<file path="config.mk">
export PLATFORM = asap7
export DESIGN_NAME = cp0_exc
export DESIGN_NICKNAME = d
export VERILOG_FILES = /design/src/rtl/cp0_pkg.sv /design/src/rtl/cp0_exc_if.sv /design/src/rtl/cp0_timer.sv /design/src/rtl/cp0_exc.sv
export SDC_FILE = /design/constraint.sdc
export NUM_CORES = 1
export LEC_CHECK = 0
export ABC_AREA = 1
export BUFFER_PORTS_ARGS = -buffer_cell BUFx2_ASAP7_75t_R
export CORE_AREA = 1 1 18.4 18.6
export CORNER = TC
export CTS_BUF_LIST = BUFx4_ASAP7_75t_R
export CTS_CLUSTER_DIAMETER = 5
export DETAILED_ROUTE_END_ITERATION = 8
export DIE_AREA = 0 0 19.4 19.6
export PLACE_DENSITY = 0.81
export SLEW_MARGIN = 20
export SYNTH_ARGS = -nofsm -noshare
export SYNTH_HDL_FRONTEND = slang
export SYNTH_SLANG_ARGS = --single-unit
export TNS_END_PERCENT = 1
</file>
<file path="constraint.sdc">
# times in ps, capacitances in fF
create_clock -name clk -period 380 [get_ports clk]
set_input_delay 76 -clock clk [delete_from_list [all_inputs] [get_ports clk]]
set_output_delay 76 -clock clk [all_outputs]
set_load 2 [all_outputs]
</file>
<file path="src/rtl/cp0_pkg.sv">
// rtl/cp0_pkg.sv - CP0 register addresses, exception codes and field positions
package cp0_pkg;

  localparam logic [4:0] ADDR_BADVADDR = 5'd8;
  localparam logic [4:0] ADDR_COUNT    = 5'd9;
  localparam logic [4:0] ADDR_COMPARE  = 5'd11;
  localparam logic [4:0] ADDR_STATUS   = 5'd12;
  localparam logic [4:0] ADDR_CAUSE    = 5'd13;
  localparam logic [4:0] ADDR_EPC      = 5'd14;
  localparam logic [4:0] ADDR_PRID     = 5'd15;
  localparam logic [4:0] ADDR_CONFIG   = 5'd16;

  typedef enum logic [4:0] {
    EXC_INT  = 5'd0,
    EXC_ADEL = 5'd4,
    EXC_ADES = 5'd5,
    EXC_SYS  = 5'd8,
    EXC_OV   = 5'd12
  } exc_code_e;

  localparam int ST_IE      = 0;
  localparam int ST_EXL     = 1;
  localparam int ST_IM_LO   = 8;
  localparam int ST_IM_HI   = 15;
  localparam int CA_EXC_LO  = 2;
  localparam int CA_EXC_HI  = 6;
  localparam int CA_IP_LO   = 8;
  localparam int CA_IP_HI   = 15;
  localparam int CA_HWIP_LO = 10;
  localparam int CA_BD      = 31;

  localparam logic [31:0] STATUS_WMASK = 32'hF000_FF03;
  localparam logic [31:0] CAUSE_WMASK  = 32'h00C0_0300;
  localparam logic [31:0] STATUS_RST   = 32'h1000_0000;
  localparam logic [31:0] CONFIG_VAL   = 32'h0000_8000;

  function automatic logic is_addr_exc(input logic [4:0] code);
    return (code == EXC_ADEL) || (code == EXC_ADES);
  endfunction

endpackage

</file>
<file path="src/rtl/cp0_exc_if.sv">
// rtl/cp0_exc_if.sv - link between the CP0 register file and its Count/Compare timer
interface cp0_exc_if;
  logic        wr_count;
  logic        wr_compare;
  logic [31:0] wdata;
  logic [31:0] count;
  logic [31:0] compare;
  logic        timer_int;

  modport master (output wr_count, wr_compare, wdata, input count, compare, timer_int);
  modport slave  (input wr_count, wr_compare, wdata, output count, compare, timer_int);
endinterface

</file>
<file path="src/rtl/cp0_timer.sv">
// rtl/cp0_timer.sv - Count/Compare pair with prescaler and sticky timer interrupt
module cp0_timer #(
  parameter int COUNT_DIV = 1
) (
  input  logic      clk,
  input  logic      rst,
  cp0_exc_if.slave  tmr
);

  logic [31:0] count_q, count_d;
  logic [31:0] compare_q, compare_d;
  logic        div_q, div_d;
  logic        timer_q, timer_d;
  logic        tick;

  always_comb begin
    tick      = (COUNT_DIV == 1) ? 1'b1 : div_q;
    div_d     = (COUNT_DIV == 1) ? 1'b0 : ~div_q;
    count_d   = tick ? count_q + 32'd1 : count_q;
    if (tmr.wr_count) begin
      count_d = tmr.wdata;
      div_d   = 1'b0;
    end
    compare_d = tmr.wr_compare ? tmr.wdata : compare_q;
    // A Compare write acknowledges the interrupt, even in the match cycle.
    timer_d   = timer_q;
    if (tmr.wr_compare)
      timer_d = 1'b0;
    else if ((count_q == compare_q) && (compare_q != 32'd0))
      timer_d = 1'b1;
  end

  always_ff @(posedge clk) begin
    if (rst) begin
      count_q   <= 32'd0;
      compare_q <= 32'd0;
      div_q     <= 1'b0;
      timer_q   <= 1'b0;
    end else begin
      count_q   <= count_d;
      compare_q <= compare_d;
      div_q     <= div_d;
      timer_q   <= timer_d;
    end
  end

  assign tmr.count     = count_q;
  assign tmr.compare   = compare_q;
  assign tmr.timer_int = timer_q;

endmodule

</file>
<file path="src/rtl/cp0_exc.sv">
// rtl/cp0_exc.sv - CP0 Status/Cause/EPC, exception entry/return and mfc0/mtc0 access
// Optional BadVAddr register enabled by defining CP0_BADVADDR_EN.
module cp0_exc
  import cp0_pkg::*;
#(
  parameter int          NUM_HW_INT = 5,
  parameter int          COUNT_DIV  = 1,
  parameter logic [31:0] PRID_VAL   = 32'h0001_0101
) (
  input  logic                  clk,
  input  logic                  rst,
  input  logic                  we_i,
  input  logic [4:0]            waddr_i,
  input  logic [31:0]           wdata_i,
  input  logic [4:0]            raddr_i,
  output logic [31:0]           rdata_o,
  input  logic [NUM_HW_INT-1:0] int_i,
  input  logic                  exc_valid_i,
  input  logic [4:0]            exc_code_i,
  input  logic [31:0]           exc_pc_i,
  input  logic                  exc_bd_i,
  input  logic [31:0]           exc_badvaddr_i,
  input  logic                  eret_i,
  output logic [31:0]           status_o,
  output logic [31:0]           cause_o,
  output logic [31:0]           epc_o,
  output logic [31:0]           count_o,
  output logic [31:0]           compare_o,
  output logic                  timer_int_o,
  output logic                  int_req_o
);

  cp0_exc_if tif ();

  assign tif.wr_count   = we_i && (waddr_i == ADDR_COUNT);
  assign tif.wr_compare = we_i && (waddr_i == ADDR_COMPARE);
  assign tif.wdata      = wdata_i;

  cp0_timer #(.COUNT_DIV(COUNT_DIV)) u_timer (
    .clk (clk),
    .rst (rst),
    .tmr (tif.slave)
  );

  logic [31:0] status_q, status_d;
  logic [31:0] cause_q, cause_d;
  logic [31:0] epc_q, epc_d;
  logic [4:0]  hw_ip;
  logic [31:0] badvaddr_rd;

  always_comb begin
    hw_ip                   = '0;
    hw_ip[NUM_HW_INT-1:0]   = int_i;
  end

  // Exception entry beats eret, which beats a software write to the same registers.
  always_comb begin
    status_d = status_q;
    cause_d  = cause_q;
    epc_d    = epc_q;
    if (exc_valid_i) begin
      if (!status_q[ST_EXL]) begin
        epc_d          = exc_bd_i ? exc_pc_i - 32'd4 : exc_pc_i;
        cause_d[CA_BD] = exc_bd_i;
      end
      cause_d[CA_EXC_HI:CA_EXC_LO] = exc_code_i;
      status_d[ST_EXL]             = 1'b1;
    end else if (eret_i) begin
      status_d[ST_EXL] = 1'b0;
    end else if (we_i) begin
      case (waddr_i)
        ADDR_STATUS: status_d = wdata_i & STATUS_WMASK;
        ADDR_CAUSE:  cause_d  = (cause_q & ~CAUSE_WMASK) | (wdata_i & CAUSE_WMASK);
        ADDR_EPC:    epc_d    = wdata_i;
        default:     ;
      endcase
    end
    cause_d[CA_IP_HI:CA_HWIP_LO] = {tif.timer_int, hw_ip};
  end

  always_ff @(posedge clk) begin
    if (rst) begin
      status_q <= STATUS_RST;
      cause_q  <= 32'd0;
      epc_q    <= 32'd0;
    end else begin
      status_q <= status_d;
      cause_q  <= cause_d;
      epc_q    <= epc_d;
    end
  end

`ifdef CP0_BADVADDR_EN
  logic [31:0] badvaddr_q, badvaddr_d;

  always_comb begin
    badvaddr_d = badvaddr_q;
    if (exc_valid_i && is_addr_exc(exc_code_i))
      badvaddr_d = exc_badvaddr_i;
  end

  always_ff @(posedge clk) begin
    if (rst) badvaddr_q <= 32'd0;
    else     badvaddr_q <= badvaddr_d;
  end

  assign badvaddr_rd = badvaddr_q;
`else
  logic [31:0] unused_badvaddr;
  assign unused_badvaddr = exc_badvaddr_i;
  assign badvaddr_rd     = 32'd0;
`endif

  always_comb begin
    case (raddr_i)
      ADDR_BADVADDR: rdata_o = badvaddr_rd;
      ADDR_COUNT:    rdata_o = tif.count;
      ADDR_COMPARE:  rdata_o = tif.compare;
      ADDR_STATUS:   rdata_o = status_q;
      ADDR_CAUSE:    rdata_o = cause_q;
      ADDR_EPC:      rdata_o = epc_q;
      ADDR_PRID:     rdata_o = PRID_VAL;
      ADDR_CONFIG:   rdata_o = CONFIG_VAL;
      default:       rdata_o = 32'd0;
    endcase
  end

  assign status_o    = status_q;
  assign cause_o     = cause_q;
  assign epc_o       = epc_q;
  assign count_o     = tif.count;
  assign compare_o   = tif.compare;
  assign timer_int_o = tif.timer_int;
  assign int_req_o   = status_q[ST_IE] & ~status_q[ST_EXL]
                     & (|(cause_q[CA_IP_HI:CA_IP_LO] & status_q[ST_IM_HI:ST_IM_LO]));

endmodule

</file>
---- Yosys cells after proc, flatten, opt, wreduce, memory -nomap -nowiden ----
Index checks and enable logic that the tools add are counted.
word-level totals
  register bits ........................... 143
  bits of input ports ..................... 122
  word-level logic and storage cells ...... 69
operators by class
  $add $sub $neg .......................... 2
  equal/unequal tests ..................... 15
  mux-type cells .......................... 18
  bitwise operators ....................... 7
  reduce and logical (&&, ||, !) cells .... 17
operators with widths
  kind                     count
  $mux W32                 10
  $pmux W32 S7             1
  $eq A5 B4 Y1 const B     11
  $add A32 B1 Y32 const B  1
  $eq A32 B32 Y1           1
  $or A32 B24 Y32          1
  $reduce_bool A32 Y1      1
  $sub A32 B3 Y32 const B  1
  $reduce_and A4 Y1        4
  $and A8 B8 Y8            1
  $reduce_or A8 Y1         1
  $reduce_bool A2 Y1       3
  $reduce_bool A3 Y1       2
  $eq A5 B5 Y1 const B     1
  $mux W5                  1
  $mux W1                  4
  $mux W2                  2
  $ne A2 B2 Y1 const B     2
  $logic_and A1 B1 Y1      3
  $not A1 Y1               3
  $reduce_and A3 Y1        1
  $and A1 B1 Y1            2
  $reduce_and A2 Y1        1
  $reduce_or A2 Y1         1

---- Longest topological paths before layout ----
  word-level depth ........................ 5
  gate-level depth with buffers ........... 10

---- Hierarchy ----
A second synthesis with hierarchy kept.
unflattened totals
  cells, all modules ...................... 1192
  area, all modules ....................... 136.104 um^2
modules (own cells, without submodules)
  module     times used  cells an instance  area an instance (um^2)  seq. area each (um^2)
  cp0_exc    1           686                75.102                   18.079
  cp0_timer  1           506                61.003                   18.954

---- Worst setup path after synthesis ----
No wires, ideal clock.
  path type ............................... input to output
  from .................................... input raddr_i[1]
  to ...................................... output rdata_o[4]
  arrival ................................. 254.4 ps
  path slack .............................. 49.6 ps
  stages .................................. 6
  buffers on the path ..................... 2
  cell sequence ........................... BUFx2 -> INVx1 -> AND3x1 -> BUFx2 -> AO22x1 -> AO221x1
between the ends
  word-level cells in the longest chain between the ends .. 2
ends and longest elaborated chain
  item                                          line            source
  from (decl)                                   cp0_exc.sv:15   input logic [4:0] raddr_i,
  $eq A5 B4 Y1 or $eq A5 B5 Y1 (tied branches)  cp0_exc.sv:115  case (raddr_i)
  $pmux W32 S7 (*)                              cp0_exc.sv:115
  to (decl)                                     cp0_exc.sv:16   output logic [31:0] rdata_o,
Every way passes the cells marked *; elsewhere a longest branch is shown, timed or not.

---- Worst setup path after layout ----
  from .................................... input raddr_i[3]
  to ...................................... output rdata_o[31]
Same word-level chain as after synthesis.

==> flow_summary.toml <==
[cells_and_area]
drive_gt1_frac = 0.433
antennaDiodeCount = 0
utilization = 0.521
final_cells = 1531
final_cell_mix = "249 x BUFx2, 185 x INVx1, 180 x OA21x2"
nets = 1512
n_fill_cell = 1612
final_common_cell = "BUFx2"
area_growth_syn_to_layout_pct = 17.2

[clock_tree]
cts_tree = "done"
cts_buffers = 17
postCtsSetupRepairBufs = 0
hold_buffers = 0
clk_pin_slew_ps = 29
cts_resized = 0
cts.sinks = 127
cts_buffer_depth = 2
clock_latency_ps = 79
h-tree-depth = 4
cts_root_buffer = "BUFx4"

[grt]
grt_max_degree = 42
groute.usage.overall = 0.131
grt_pass1_wl_um = 6100
gr-total-overflow = 0
grt_pass1_vias = 10649

[timing]
relSlewSlack = 0.592
period_share = 0.966
rsz0062_at_grt = "false"
hold_viol = 0
fin_ws_ps = 13.0
setup_viol = 0
tightest_slew_ps = 131
fin_crit_ps = 367
setup_tns_ps = 0
finalMaxSlewViolations = 0
clock.fmax_mhz = 2720
fin_skew_ps = 6.88

[route]
wl_m4_um = 577
drt_wl_total_um = 4240
routedWlPerCell_um = 2.77
drc = 0
drtPass1Iterations = 4
vias_per_cell = 7.81
vias = 11952
antenna_left = 0
drt_iter0_drc = 253
wl_m3_um = 2060
wl_m2_um = 1330

[place]
routabilityCongestion = 0.636
io_buffer_count = 249
dp_cells = 1499
dp_slack_ps = 17.3
hpwl_um = 3440

[floorplanning]
core_um2 = 300
io-pin-count = 316
die_x_um = 19.4
dieHeight_um = 19.6
start_util = 0.445
die-area_um2 = 380
row_count = 64

[yosys]
ys_ff_latch = 127
seq_area_frac_synth = 0.278
yosys.cell_types.count = 38
synth_area_per_cell_um2 = 0.115
synth_ff_type = "DFFHQNx1"
yosys_warnings = 1
async_flop_share = 0
synth_area_leader_cell = "DFFHQNx1"
ys_top_cells_by_area = "DFFHQNx1 28%, OA21x2 14%, INVx1 6.1%, NAND2x1 5.1%, BUFx2 4.9%"
syn_area_um2 = 133
synth_cells = 1159
netlist.area_leader.share = 0.278

[critical_path]
worst_ep_arrival_time_ps = 291
cp-end-kind = "output port"
critPathLaunchType = "input port"
critPathKind = "input port to output port"
critPathMaxFanout = 20
worstPathRequired_ps = 304

[power]
p_per_area_mw_per_mm2 = 5830
peakVddDrop_mv = 2.03
finalPower_uw = 910
cellLeakagePower_nw = 149

[status]
status = "complete, no violations"

[run]
cap_viol_max_count = 0

[min_path]
hp-class = "input port to flip-flop"
-- synth_stat cells, types with 5 or more instances --
| library cell | number |
|---|---|
| NOR2x1 | 68 |
| NAND2x2 | 5 |
| XNOR2x2 | 25 |
| DFFHQNx1 | 127 |
| AOI22x1 | 5 |
| AND3x1 | 39 |
| XOR2x2 | 29 |
| INVx2 | 6 |
| AOI21x1 | 43 |
| NOR3x1 | 7 |
| OA21x2 | 180 |
| INVx1 | 186 |
| OAI21x1 | 30 |
| NAND2x1 | 78 |
| AO32x1 | 23 |
| AO21x1 | 50 |
| OA211x2 | 6 |
| NOR2x2 | 9 |
| AO22x1 | 17 |
| NAND3x1 | 18 |
| AND4x1 | 22 |
| OR3x1 | 24 |
| BUFx2 | 89 |
| AO221x1 | 16 |
| AND2x2 | 36 |
-- stage by stage --
stage	cell area [µm²]	hold WS, ps
after floorplan	135	56.5
after global routing	156	8.74
after detailed placement	152	59.9
after CTS	156	12.5
after global placement	152	59.0
final	156	12.9
-- per-layer routing --
| metal | vias up | share of wire | track usage |
|---|---|---|---|
| M7 | - | 0 | 0 |
| M6 | 0 | 0 | 0 |
| M5 | 0 | 0.066 | 0.0520 |
| M4 | 264 | 0.14 | 0.0385 |
| M3 | 1145 | 0.49 | 0.270 |
| M2 | 6293 | 0.31 | 0.276 |
| M1 | 4250 | - | - |
-- critical path, cell delays in order --
cell	delay, ps
BUFx2	18
AND2x2	23
AND3x1	23
AND2x2	48
AO22x1	40
OR3x1	33
BUFx2	25
-- state kept, by name, indices dropped and copies added (netlist names) --
register               count
epc_o                     32
cause_o                   16
u_timer.tmr.timer_int      1
status_o                  14
u_timer.tmr.count         32
u_timer.tmr.compare       32
-- area by class of cell --
class,instances,area (µm²),share of cell area
clock buffer,17,1.74,0.0111
clock inverter,15,2.38,0.0152
inverter,193,8.57,0.0549
multi-input combinational,744,80.5,0.516
sequential,127,37.0,0.237
tap,128,3.73,0.0239
tie,34,1.49,0.00953
timing repair buffer,273,20.6,0.132
-- kinds of logic after synthesis --
kind of cell | count (synthesis) | synth area share
other | 1 | 0.000328
AO/OA/AOI/OAI | 371 | 0.301
buffers and inverters | 287 | 0.117
XOR/XNOR | 56 | 0.0676
flip-flops | 127 | 0.278
AND/OR/NAND/NOR | 317 | 0.236
-- final timing paths --
path | startpoint | endpoint | slack, ps | depth (start not counted)
min reg2reg | u_timer.tmr.timer_int$_SDFFE_PP0P_ | cause_o[15]$_SDFF_PP0_ | 58 | 1
min | int_i[4] | cause_o[14]$_SDFF_PP0_ | 13 | 2
max | raddr_i[3] | rdata_o[31] | 13 | 7
max reg2reg | u_timer.tmr.count[0]$_SDFF_PP0_ | u_timer.tmr.count[19]$_SDFF_PP0_ | 75 | 9
-- report_power, final --
group	leakage (nW)	switching, mW	internal [mW]
Combinational	117	0.114	0.0852
Clock	3.95	0.186	0.104
Sequential	28.2	0.00963	0.411
Total	149	0.309	0.600
Power figures use the tool's default switching activity.
